### src/rtl/keyboard_op_decoder.sv
// PS/2 keyboard receiver and scancode-to-game-operation decoder with ready/read_fin handshake.
// Define KEYBOARD_ARROW_EN to also map the E0-prefixed arrow keys onto W/A/S/D.
module keyboard_op_decoder #(
    parameter int unsigned FILTER_LEN     = 4,
    parameter int unsigned TIMEOUT_CYCLES = 50000,
    parameter int unsigned LOG2_TIMEOUT   = 16
) (
    input  logic       clock,
    input  logic       reset,
    input  logic       ps2_clock,
    input  logic       ps2_data,
    input  logic       keyboard_read_fin,
    output logic       keyboard_ready,
    output logic [2:0] keyboard_data,
    output logic       overrun
);

    localparam int unsigned FCW = $clog2(FILTER_LEN) + 1;

    typedef enum logic [1:0] {StIdle, StShift, StCheck} rx_state_e;

    logic [1:0]              clk_sync_q, dat_sync_q;
    logic                    clk_filt_q, dat_filt_q;
    logic [FCW-1:0]          clk_cnt_q, dat_cnt_q;
    logic                    fall_edge;

    rx_state_e               state_q, state_d;
    logic [3:0]              bit_cnt_q, bit_cnt_d;
    logic [9:0]              shreg_q, shreg_d;
    logic [LOG2_TIMEOUT-1:0] tcnt_q, tcnt_d;
    logic                    frame_ok;
    logic [7:0]              rx_byte;

    logic                    brk_q, brk_d, ext_q, ext_d;
    logic                    held_vld_q, held_vld_d, held_ext_q, held_ext_d;
    logic [2:0]              held_op_q, held_op_d;
    logic                    map_hit, held_match, produce;
    logic [2:0]              map_op;

    logic                    ready_q, ready_d, overrun_q, overrun_d;
    logic [2:0]              data_q, data_d;

    // Synchronise, then accept a new level only after FILTER_LEN consecutive differing samples.
    always_ff @(posedge clock or negedge reset) begin
        if (!reset) begin
            clk_sync_q <= 2'b11;
            dat_sync_q <= 2'b11;
            clk_filt_q <= 1'b1;
            dat_filt_q <= 1'b1;
            clk_cnt_q  <= '0;
            dat_cnt_q  <= '0;
        end else begin
            clk_sync_q <= {clk_sync_q[0], ps2_clock};
            dat_sync_q <= {dat_sync_q[0], ps2_data};
            if (clk_sync_q[1] == clk_filt_q) begin
                clk_cnt_q <= '0;
            end else if (clk_cnt_q == FCW'(FILTER_LEN - 1)) begin
                clk_filt_q <= clk_sync_q[1];
                clk_cnt_q  <= '0;
            end else begin
                clk_cnt_q <= clk_cnt_q + 1'b1;
            end
            if (dat_sync_q[1] == dat_filt_q) begin
                dat_cnt_q <= '0;
            end else if (dat_cnt_q == FCW'(FILTER_LEN - 1)) begin
                dat_filt_q <= dat_sync_q[1];
                dat_cnt_q  <= '0;
            end else begin
                dat_cnt_q <= dat_cnt_q + 1'b1;
            end
        end
    end

    assign fall_edge = clk_filt_q & ~clk_sync_q[1] & (clk_cnt_q == FCW'(FILTER_LEN - 1));
    assign rx_byte   = shreg_q[7:0];

    always_comb begin
        state_d   = state_q;
        bit_cnt_d = bit_cnt_q;
        shreg_d   = shreg_q;
        tcnt_d    = tcnt_q;
        frame_ok  = 1'b0;
        unique case (state_q)
            StIdle: begin
                tcnt_d = '0;
                if (fall_edge && !dat_filt_q) begin
                    state_d   = StShift;
                    bit_cnt_d = '0;
                end
            end
            StShift: begin
                // A falling edge takes priority over an expiring timeout.
                if (fall_edge) begin
                    tcnt_d    = '0;
                    shreg_d   = {dat_filt_q, shreg_q[9:1]};
                    bit_cnt_d = bit_cnt_q + 4'd1;
                    if (bit_cnt_q == 4'd9) state_d = StCheck;
                end else if (tcnt_q == LOG2_TIMEOUT'(TIMEOUT_CYCLES - 1)) begin
                    state_d = StIdle;
                end else begin
                    tcnt_d = tcnt_q + 1'b1;
                end
            end
            StCheck: begin
                frame_ok = (^shreg_q[8:0]) & shreg_q[9];
                state_d  = StIdle;
            end
            default: state_d = StIdle;
        endcase
    end

    always_comb begin
        map_hit = 1'b0;
        map_op  = 3'b000;
        if (!ext_q) begin
            case (rx_byte)
                8'h1D:   begin map_hit = 1'b1; map_op = 3'b000; end
                8'h1C:   begin map_hit = 1'b1; map_op = 3'b001; end
                8'h1B:   begin map_hit = 1'b1; map_op = 3'b010; end
                8'h23:   begin map_hit = 1'b1; map_op = 3'b011; end
                8'h29:   begin map_hit = 1'b1; map_op = 3'b100; end
                8'h1A:   begin map_hit = 1'b1; map_op = 3'b101; end
                default: ;
            endcase
        end
`ifdef KEYBOARD_ARROW_EN
        else begin
            case (rx_byte)
                8'h75:   begin map_hit = 1'b1; map_op = 3'b000; end
                8'h6B:   begin map_hit = 1'b1; map_op = 3'b001; end
                8'h72:   begin map_hit = 1'b1; map_op = 3'b010; end
                8'h74:   begin map_hit = 1'b1; map_op = 3'b011; end
                default: ;
            endcase
        end
`endif
    end

    // Arrow keys are held as distinct keys from the letters via held_ext.
    assign held_match = held_vld_q && (held_ext_q == ext_q) && (held_op_q == map_op);

    always_comb begin
        brk_d      = brk_q;
        ext_d      = ext_q;
        held_vld_d = held_vld_q;
        held_ext_d = held_ext_q;
        held_op_d  = held_op_q;
        produce    = 1'b0;
        if (frame_ok) begin
            if (rx_byte == 8'hF0) begin
                brk_d = 1'b1;
            end else if (rx_byte == 8'hE0) begin
                ext_d = 1'b1;
            end else begin
                brk_d = 1'b0;
                ext_d = 1'b0;
                if (map_hit) begin
                    if (brk_q) begin
                        if (held_match) held_vld_d = 1'b0;
                    end else if (!held_match) begin
                        held_vld_d = 1'b1;
                        held_ext_d = ext_q;
                        held_op_d  = map_op;
                        produce    = 1'b1;
                    end
                end
            end
        end
    end

    always_comb begin
        ready_d   = ready_q;
        data_d    = data_q;
        overrun_d = 1'b0;
        if (ready_q && keyboard_read_fin) ready_d = 1'b0;
        if (produce) begin
            if (!ready_q && !keyboard_read_fin) begin
                ready_d = 1'b1;
                data_d  = map_op;
            end else begin
                overrun_d = 1'b1;
            end
        end
    end

    always_ff @(posedge clock or negedge reset) begin
        if (!reset) begin
            state_q    <= StIdle;
            bit_cnt_q  <= '0;
            shreg_q    <= '0;
            tcnt_q     <= '0;
            brk_q      <= 1'b0;
            ext_q      <= 1'b0;
            held_vld_q <= 1'b0;
            held_ext_q <= 1'b0;
            held_op_q  <= 3'b000;
            ready_q    <= 1'b0;
            data_q     <= 3'b110;
            overrun_q  <= 1'b0;
        end else begin
            state_q    <= state_d;
            bit_cnt_q  <= bit_cnt_d;
            shreg_q    <= shreg_d;
            tcnt_q     <= tcnt_d;
            brk_q      <= brk_d;
            ext_q      <= ext_d;
            held_vld_q <= held_vld_d;
            held_ext_q <= held_ext_d;
            held_op_q  <= held_op_d;
            ready_q    <= ready_d;
            data_q     <= data_d;
            overrun_q  <= overrun_d;
        end
    end

    assign keyboard_ready = ready_q;
    assign keyboard_data  = data_q;
    assign overrun        = overrun_q;

endmodule

### config.mk
export PLATFORM = ihp-sg13g2
export DESIGN_NAME = keyboard_op_decoder
export DESIGN_NICKNAME = d
export VERILOG_FILES = /design/src/rtl/keyboard_op_decoder.sv
export SDC_FILE = /design/constraint.sdc
export NUM_CORES = 1
export LEC_CHECK = 0
export BUFFER_PORTS_ARGS = -buffer_cell sg13g2_buf_4
export CORE_ASPECT_RATIO = 1.4
export CORE_MARGIN = 25
export CORE_UTILIZATION = 62
export CTS_BUF_LIST = sg13g2_buf_4
export DETAILED_ROUTE_END_ITERATION = 12
export PLACE_DENSITY = 0.9
export SLEW_MARGIN = 20
export SYNTH_ARGS = -nofsm -noshare
export SYNTH_HDL_FRONTEND = slang
export SYNTH_SLANG_ARGS = --single-unit
### constraint.sdc
create_clock -name clock -period 1.6 [get_ports clock]
set_input_delay 0.32 -clock clock [delete_from_list [all_inputs] [get_ports clock]]
set_output_delay 0.32 -clock clock [all_outputs]
set_load 0.01 [all_outputs]
==> results of run 1 <==
-- synthesized netlist by cell type --
cell | count | area, µm²
sg13g2_dfrbpq_1 | 56 | 2743
sg13g2_or3_1 | 2 | 25.40
sg13g2_nand3_1 | 6 | 54.43
sg13g2_nor2_1 | 31 | 225.0
sg13g2_buf_1 | 3 | 21.77
sg13g2_nor2_2 | 1 | 10.89
sg13g2_nand2b_1 | 2 | 18.14
sg13g2_nand4_1 | 11 | 119.8
sg13g2_xor2_1 | 11 | 159.7
sg13g2_nor4_1 | 3 | 32.66
sg13g2_nand3b_1 | 4 | 50.80
sg13g2_a21oi_1 | 9 | 81.65
sg13g2_nand2_1 | 22 | 159.7
sg13g2_buf_2 | 1 | 9.072
sg13g2_and4_1 | 3 | 43.55
sg13g2_nor4_2 | 3 | 65.32
sg13g2_a21o_1 | 2 | 25.40
sg13g2_nor2b_1 | 10 | 90.72
sg13g2_and2_1 | 3 | 27.22
sg13g2_mux2_1 | 15 | 272.2
sg13g2_inv_1 | 16 | 87.09
sg13g2_and4_2 | 1 | 16.33
sg13g2_o21ai_1 | 12 | 108.9
sg13g2_nor3_1 | 4 | 36.29
sg13g2_buf_8 | 1 | 23.59
sg13g2_xnor2_1 | 19 | 275.8
sg13g2_buf_4 | 1 | 14.52
sg13g2_a22oi_1 | 2 | 21.70
sg13g2_or4_1 | 2 | 29.03
-- routing by layer --
layer	GRT usage, %	up-vias	routed length, µm
Metal3	6.034	49	2359
Metal1	-	982	-
Metal4	0.02415	0	237
Metal2	14.71	815	3746
Metal5	0	-	0
-- worst max-delay path: cells and delay by family, from the launching register on --
kind	cells	cell delay, ps
simple gates	3	450
mux	2	370
flops	1	250
buf+inv	2	240
xor+xnor	1	110
-- per-stage QoR --
step | power, W | cells | worst slack [ps] | hold WS (ps)
after global routing | 0.002906 | 289 | -15.76 | 177.2
after CTS | 0.002827 | 286 | 41.15 | 195.8
final | 0.002810 | 289 | 75.74 | 196.3
after global placement | 0.002351 | 277 | 149.6 | 184.6
after detailed placement | 0.002363 | 277 | 53.67 | 184.5
after floorplan | 0.002281 | 256 | 188.6 | 183.6
-- timing repair --
item	in CTS	in global routing
setup endpoints to repair	0	4
setup buffers	0	3
resized for setup	0	6
-- state kept, by name, indices dropped and copies added, names as in the netlist, 2 cells and up --
name,cells
tcnt_q,16
shreg_q,10
bit_cnt_q,4
clk_cnt_q,3
dat_cnt_q,3
held_op_q,3
keyboard_data,3
clk_sync_q,2
dat_sync_q,2
state_q,2
-- power by group through the flow --
stage	sequential (W)	clock [W]	combinational [W]
after floorplan	0.00213	0	0.000151
after global placement	0.00214	0	0.000207
after detailed placement	0.00215	0	0.000213
after CTS	0.00212	0.000489	0.000216
after global routing	0.00213	0.000530	0.000242
final	0.00212	0.000475	0.000212
-- worst paths after layout --
path	slack, ps	end
worst max-delay path	80	keyboard_data[0]
worst min-delay path	200	dat_sync_q[1]
worst max register to register	80	keyboard_data[0]
worst min register to register	200	dat_sync_q[1]
max in group asynchronous	890	keyboard_ready
min in group asynchronous	270	clk_sync_q[0]
-- cell type report --
cell class / count / area, µm²
Clock buffer: 9 / 130.6
Fill cell: 323 / 2330
Inverter: 16 / 87.09
Multi-Input combinational cell: 178 / 1958
Sequential cell: 56 / 2751
Timing Repair Buffer: 30 / 288.5
-- cell families (layout without fill, tap and decap cells) --
group                     count (synthesis)  after routing  share of synthesized area, %
and+or+nand+nor                         108            108                         20.73
DFF                                      56             56                         56.57
xor gates and xnor gates                 30             30                         8.979
AOI/OAI and AO/OA                        25             25                         4.899
buffers and inverters                    22             55                         3.217
muxes                                    15             15                         5.612
==> impl_table.tex, run 1 <==
\begin{tabular}{lr}
\hline
Metric & Value \\
\hline
\multicolumn{2}{l}{\textbf{Status}} \\
\quad Outcome & finished clean \\
\multicolumn{2}{l}{\textbf{GRT}} \\
\quad Remaining global-route overflow & 0 \\
\quad Via count of the first global-routing pass & 1806 \\
\quad Antenna violations before repair & 0 \\
\quad GRT Total Usage & 4.920\% \\
\quad Pin count of the biggest net entering global routing & 9 \\
\quad Wire length of the first global-routing pass & 10.77 mm \\
\multicolumn{2}{l}{\textbf{Worst setup path}} \\
\quad Cell count of the worst reg-to-reg path & 8 \\
\quad Cell chain of the critical path & inv\_1, mux2\_1, nand4\_1, buf\_2, xnor2\_1, and4\_1, nor4\_2, mux2\_1 \\
\quad Crit. End Element & flip-flop \\
\quad Slowest cell on crit path & sg13g2\_dfrbpq\_1 \\
\quad Required @ worst endpoint & 1720 ps \\
\quad Crit path DAT & 1640 ps \\
\quad CP dominant cell by count & sg13g2\_mux2\_1 \\
\quad Worst r2r src & shreg\_q[3] \\
\quad Crit path max fanout & 6 \\
\quad Element type at the critical path start & flip-flop \\
\quad Worst setup path startpoint & shreg\_q[3] \\
\quad Slowest stage delay, CP & 250 ps \\
\quad Setup Crit Path Kind & flip-flop to flip-flop \\
\multicolumn{2}{l}{\textbf{Placement}} \\
\quad Routability congestion estimate & 0.4739 \\
\quad DP Wirelength & 4.921 mm \\
\quad Cell area reported after detailed placement & 5046 µm² \\
\quad Number of port buffers & 9 \\
\multicolumn{2}{l}{\textbf{Routing}} \\
\quad DR vias/cell & 6.388 \\
\quad Final ANT Viol Nets & 0 \\
\quad Pre-Repair DR Iteration Count & 4 \\
\quad Number of vias after detailed routing & 1846 \\
\quad Average wire per cell in the routed design & 21.95 µm \\
\quad Final Routed Wirelength & 6.343 mm \\
\quad Iter 0 DRT Violations & 120 \\
\quad \# DRC & 0 \\
\multicolumn{2}{l}{\textbf{Clocking}} \\
\quad Clock tree from TritonCTS & built \\
\quad Count of clock tree sinks & 56 \\
\quad Latest clock arrival within the worst-skew pair & 230 ps \\
\quad Cell chosen for the clock root & sg13g2\_buf\_4 \\
\quad Hold buffer count at cts & 0 \\
\quad Clock buffer depth & 2 \\
\quad Clock transition time at the flip-flop clock pins of the worst setup and hold paths & 50 ps \\
\quad Num CTS Buffers & 9 \\
\quad CTS H-Tree Depth & 3 \\
\multicolumn{2}{l}{\textbf{Floorplanning}} \\
\quad Tapcells & 0 \\
\quad Die Y & 154.7 µm \\
\quad Row count & 27 \\
\quad Top-Level Pins & 10 \\
\quad Placeable Area & 7544 µm² \\
\quad Starting density of the core & 64.29\% \\
\quad Die width & 124.8 µm \\
\quad Die Footprint & 19290 µm² \\
\multicolumn{2}{l}{\textbf{Min path}} \\
\quad Start point of the worst hold path & dat\_sync\_q[0] \\
\quad Number of cells traversed by the worst hold path & 0 \\
\quad Class of the most critical hold timing path & flip-flop to flip-flop \\
\multicolumn{2}{l}{\textbf{Timing}} \\
\quad Maximum clock rate & 656.1 MHz \\
\quad Period utilisation layout & 95.27\% \\
\quad Unrepaired setup endpoints after global routing & true \\
\quad Pins over their fanout limit & 0 \\
\quad Clock skew after layout & 7.421 ps \\
\quad Slew HR & 84.17\% \\
\quad Setup TNS & 0 ps \\
\quad Shortest clock period the worst path allows after layout & 1524 ps \\
\quad Worst-margin pin slew & 396.8 ps \\
\quad Total of endpoints with negative setup slack in the final report & 0 \\
\quad Final Max Tran Viols & 0 \\
\quad Final Hold Vio Count & 0 \\
\multicolumn{2}{l}{\textbf{Logic synthesis}} \\
\quad Yosys cell types & 29 \\
\quad Portion of the post-synthesis area used by sequential elements & 56.57\% \\
\quad Synth Net Count & 261 \\
\quad Synth Area per Inst & 18.94 µm² \\
\quad Yosys reg bits & 56 \\
\quad Warnings, synthesis & 1 \\
\quad Post-synthesis instance area & 4850 µm² \\
\quad Cell count after synthesis & 256 \\
\multicolumn{2}{l}{\textbf{Pwr}} \\
\quad Leak Pwr & 175.7 nW \\
\quad Maximum VDD drop & 5.569 mV \\
\quad Power Internal & 0.002350 W \\
\quad Portion of total power attributed to the clock network & 16.9\% \\
\quad Net Switching & 0.0004599 W \\
\quad Gate power share & 7.5\% \\
\quad Pwr/cell area & 538.8 nW/µm² \\
\quad Net Sw Frac & 16.37\% \\
\quad Share of power burned in registers & 75.5\% \\
\multicolumn{2}{l}{\textbf{Layout}} \\
\quad Fraction of layout cells with a size suffix above 1 & 11.07\% \\
\quad Final standard cell utilization of the core & 69.12\% \\
\quad Final standard cell area without fillers & 5215 µm² \\
\quad Area delta synth->final & 7.520\% \\
\quad Most frequent standard cell in the layout excluding fill and tap cells & sg13g2\_dfrbpq\_1 \\
\quad Number of nets in the finished design & 296 \\
\quad Most used cells in the layout excluding fill and tap cells & sg13g2\_dfrbpq\_1, sg13g2\_nor2\_1, sg13g2\_nand2\_1, sg13g2\_xnor2\_1 \\
\quad Total inserted antenna cells & 0 \\
\multicolumn{2}{l}{\textbf{Job}} \\
\quad Max-capacitance violation count & 0 \\
\hline
\end{tabular}
Note: power is estimated with default switching activity, not from simulation.
==> run 2, diff against run 1 <==
CORE_UTILIZATION = 60   (was 62)
CTS_BUF_LIST = not set   (was sg13g2_buf_4)
PLACE_DENSITY = 0.88   (was 0.9)
==> run 2 against run 1 <==
Net effect: combinational power barely moved; register-to-register slack barely moved; clock skew fell by 3.2 ps; clock power barely moved; sequential share of layout area fell by 0.22 points; first-iteration DRC count rose by 8.3%; non-clock buffer count rose by 3; final area rose by 0.49%; worst hold slack improved by 1.1 ps; sequential power barely moved; setup slack improved by 9.0 ps; critical endpoint is now keyboard_data[2].
==> impl_table.tex, run 2 (synthesis gave the netlist of run 1 again) <==
\begin{tabular}{lr}
\hline
Metric & Value \\
\hline
\multicolumn{2}{l}{\textbf{Status}} \\
\quad Outcome & finished clean \\
\multicolumn{2}{l}{\textbf{Floorplanning}} \\
\quad Row count & 27 \\
\quad Tapcells & 0 \\
\quad Placeable Area & 7691 µm² \\
\quad Die Footprint & 19700 µm² \\
\quad Die width & 126.0 µm \\
\quad Starting density of the core & 63.06\% \\
\quad Die Y & 156.4 µm \\
\quad Top-Level Pins & 10 \\
\multicolumn{2}{l}{\textbf{Clocking}} \\
\quad Num CTS Buffers & 9 \\
\quad Clock transition time at the flip-flop clock pins of the worst setup and hold paths & 50 ps \\
\quad Hold buffer count at cts & 0 \\
\quad Cell chosen for the clock root & sg13g2\_buf\_4 \\
\quad Clock tree from TritonCTS & built \\
\quad Latest clock arrival within the worst-skew pair & 240 ps \\
\quad Clock buffer depth & 2 \\
\quad Count of clock tree sinks & 56 \\
\quad CTS H-Tree Depth & 3 \\
\multicolumn{2}{l}{\textbf{Placement}} \\
\quad Routability congestion estimate & 0.4740 \\
\quad Number of port buffers & 9 \\
\quad Cell area reported after detailed placement & 5051 µm² \\
\quad DP Wirelength & 4.814 mm \\
\multicolumn{2}{l}{\textbf{Timing}} \\
\quad Shortest clock period the worst path allows after layout & 1515 ps \\
\quad Total of endpoints with negative setup slack in the final report & 0 \\
\quad Pins over their fanout limit & 0 \\
\quad Period utilisation layout & 94.71\% \\
\quad Final worst hold slack & 197.3 ps \\
\quad Slew HR & 84.21\% \\
\quad Setup TNS & 0 ps \\
\quad Worst-margin pin slew & 395.9 ps \\
\quad Maximum clock rate & 659.9 MHz \\
\quad Final Max Tran Viols & 0 \\
\quad Final Hold Vio Count & 0 \\
\quad Clock skew after layout & 4.173 ps \\
\multicolumn{2}{l}{\textbf{Layout}} \\
\quad Most used cells in the layout excluding fill and tap cells & sg13g2\_dfrbpq\_1, sg13g2\_nor2\_1, sg13g2\_nand2\_1, sg13g2\_buf\_1, sg13g2\_xnor2\_1 \\
\quad Total inserted antenna cells & 0 \\
\quad Number of nets in the finished design & 299 \\
\quad Count of fill cells added during filler insertion & 344 \\
\quad Largest register FFs & 16 \\
\quad Final standard cell area without fillers & 5240 µm² \\
\quad Registers with the most flip-flops & tcnt\_q x16, shreg\_q x10, bit\_cnt\_q x4 \\
\quad Area delta synth->final & 8.043\% \\
\quad Fraction of layout cells with a size suffix above 1 & 11.64\% \\
\quad Final standard cell utilization of the core & 68.13\% \\
\quad Most frequent standard cell in the layout excluding fill and tap cells & sg13g2\_dfrbpq\_1 \\
\quad Register bank with the most flops & tcnt\_q \\
\multicolumn{2}{l}{\textbf{Worst setup path}} \\
\quad Crit-path leading delay family & simple AND/OR/NAND/NOR gates \\
\quad Element type at the critical path start & flip-flop \\
\quad Cell chain of the critical path & inv\_1, mux2\_1, nand4\_1, buf\_2, nand3\_1, nand3\_1, nor4\_2, mux2\_1 \\
\quad Setup Crit Path Kind & flip-flop to flip-flop \\
\quad Crit path max fanout & 6 \\
\quad Slowest stage delay, CP & 250 ps \\
\quad Reg-to-reg setup timing slack & 80 ps \\
\quad Crit. End Element & flip-flop \\
\quad Required @ worst endpoint & 1720 ps \\
\quad Slowest cell on crit path & sg13g2\_dfrbpq\_1 \\
\quad Combined buffer and inverter count along the critical path & 2 \\
\quad Crit path DAT & 1640 ps \\
\multicolumn{2}{l}{\textbf{GRT}} \\
\quad Pin count of the biggest net entering global routing & 9 \\
\quad Via count of the first global-routing pass & 1848 \\
\quad Wire length of the first global-routing pass & 10.92 mm \\
\quad GRT Total Usage & 4.919\% \\
\quad Remaining global-route overflow & 0 \\
\quad Antenna violations before repair & 0 \\
\multicolumn{2}{l}{\textbf{Routing}} \\
\quad Pre-Repair DR Iteration Count & 4 \\
\quad Average wire per cell in the routed design & 22.25 µm \\
\quad Iter 0 DRT Violations & 130 \\
\quad Final Routed Wirelength & 6.497 mm \\
\quad DR vias/cell & 6.236 \\
\quad Number of vias after detailed routing & 1821 \\
\quad Final ANT Viol Nets & 0 \\
\quad \# DRC & 0 \\
\multicolumn{2}{l}{\textbf{Pwr}} \\
\quad Maximum VDD drop & 10.25 mV \\
\quad Leak Pwr & 181.7 nW \\
\quad Pwr/cell area & 537.3 nW/µm² \\
\multicolumn{2}{l}{\textbf{Min path}} \\
\quad Class of the most critical hold timing path & input pin to flip-flop \\
\multicolumn{2}{l}{\textbf{Job}} \\
\quad Max-capacitance violation count & 0 \\
\hline
\end{tabular}
## run 2: changes by cell type in the layout (fill, tap and decap cells not counted), sizes merged
cell / before / now
buf: 39 / 42
## run 2: metal layers
layer   GRT usage (%)  routed length (µm)  vias to the layer above
Metal5              0                   0                        -
Metal1              -                   -                      990
Metal3          6.363                2386                       44
Metal2          14.31                3895                      787
Metal4              0                 215                        0
## run 2: path summary, 6_finish.rpt
path | depth (start not counted) | start | endpoint
setup / recovery | 8 | shreg_q[3] | keyboard_data[2]
hold / removal | 2 | ps2_data | dat_sync_q[0]
setup reg to reg | 8 | shreg_q[3] | keyboard_data[2]
hold reg to reg | 0 | dat_sync_q[0] | dat_sync_q[1]
max in group asynchronous | 3 | reset | brk_q
min in group asynchronous | 1 | reset | clk_sync_q[0]
## run 2: stage by stage
stage                     instances  power (W)  setup WS [ps]
after detailed placement        278   0.002363          65.28
final                           292   0.002816          84.70
after CTS                       287   0.002830          36.66
after global routing            292   0.002923         -21.64
after global placement          278   0.002349          113.3
after floorplan                 256   0.002281          188.6
## run 2: area by class of cell
type / count / area (µm²) / share of cell area (%)
sequential: 56 / 2752 / 52.53
multi-input combinational: 178 / 1960 / 37.40
timing repair buffer: 33 / 310.3 / 5.921
clock buffer: 9 / 130.6 / 2.493
inverter: 16 / 87.09 / 1.662
## run 2: repair_timing
action	CTS	global route
gates resized for setup	0	9
setup endpoints to repair	0	8
setup buffers	0	5
## run 2: power breakdown
part | total [W] | switching, W | internal, W
Sequential | 0.00213 | 0.0000785 | 0.00205
Clock | 0.000477 | 0.000269 | 0.000207
Combinational | 0.000210 | 0.000118 | 0.0000928
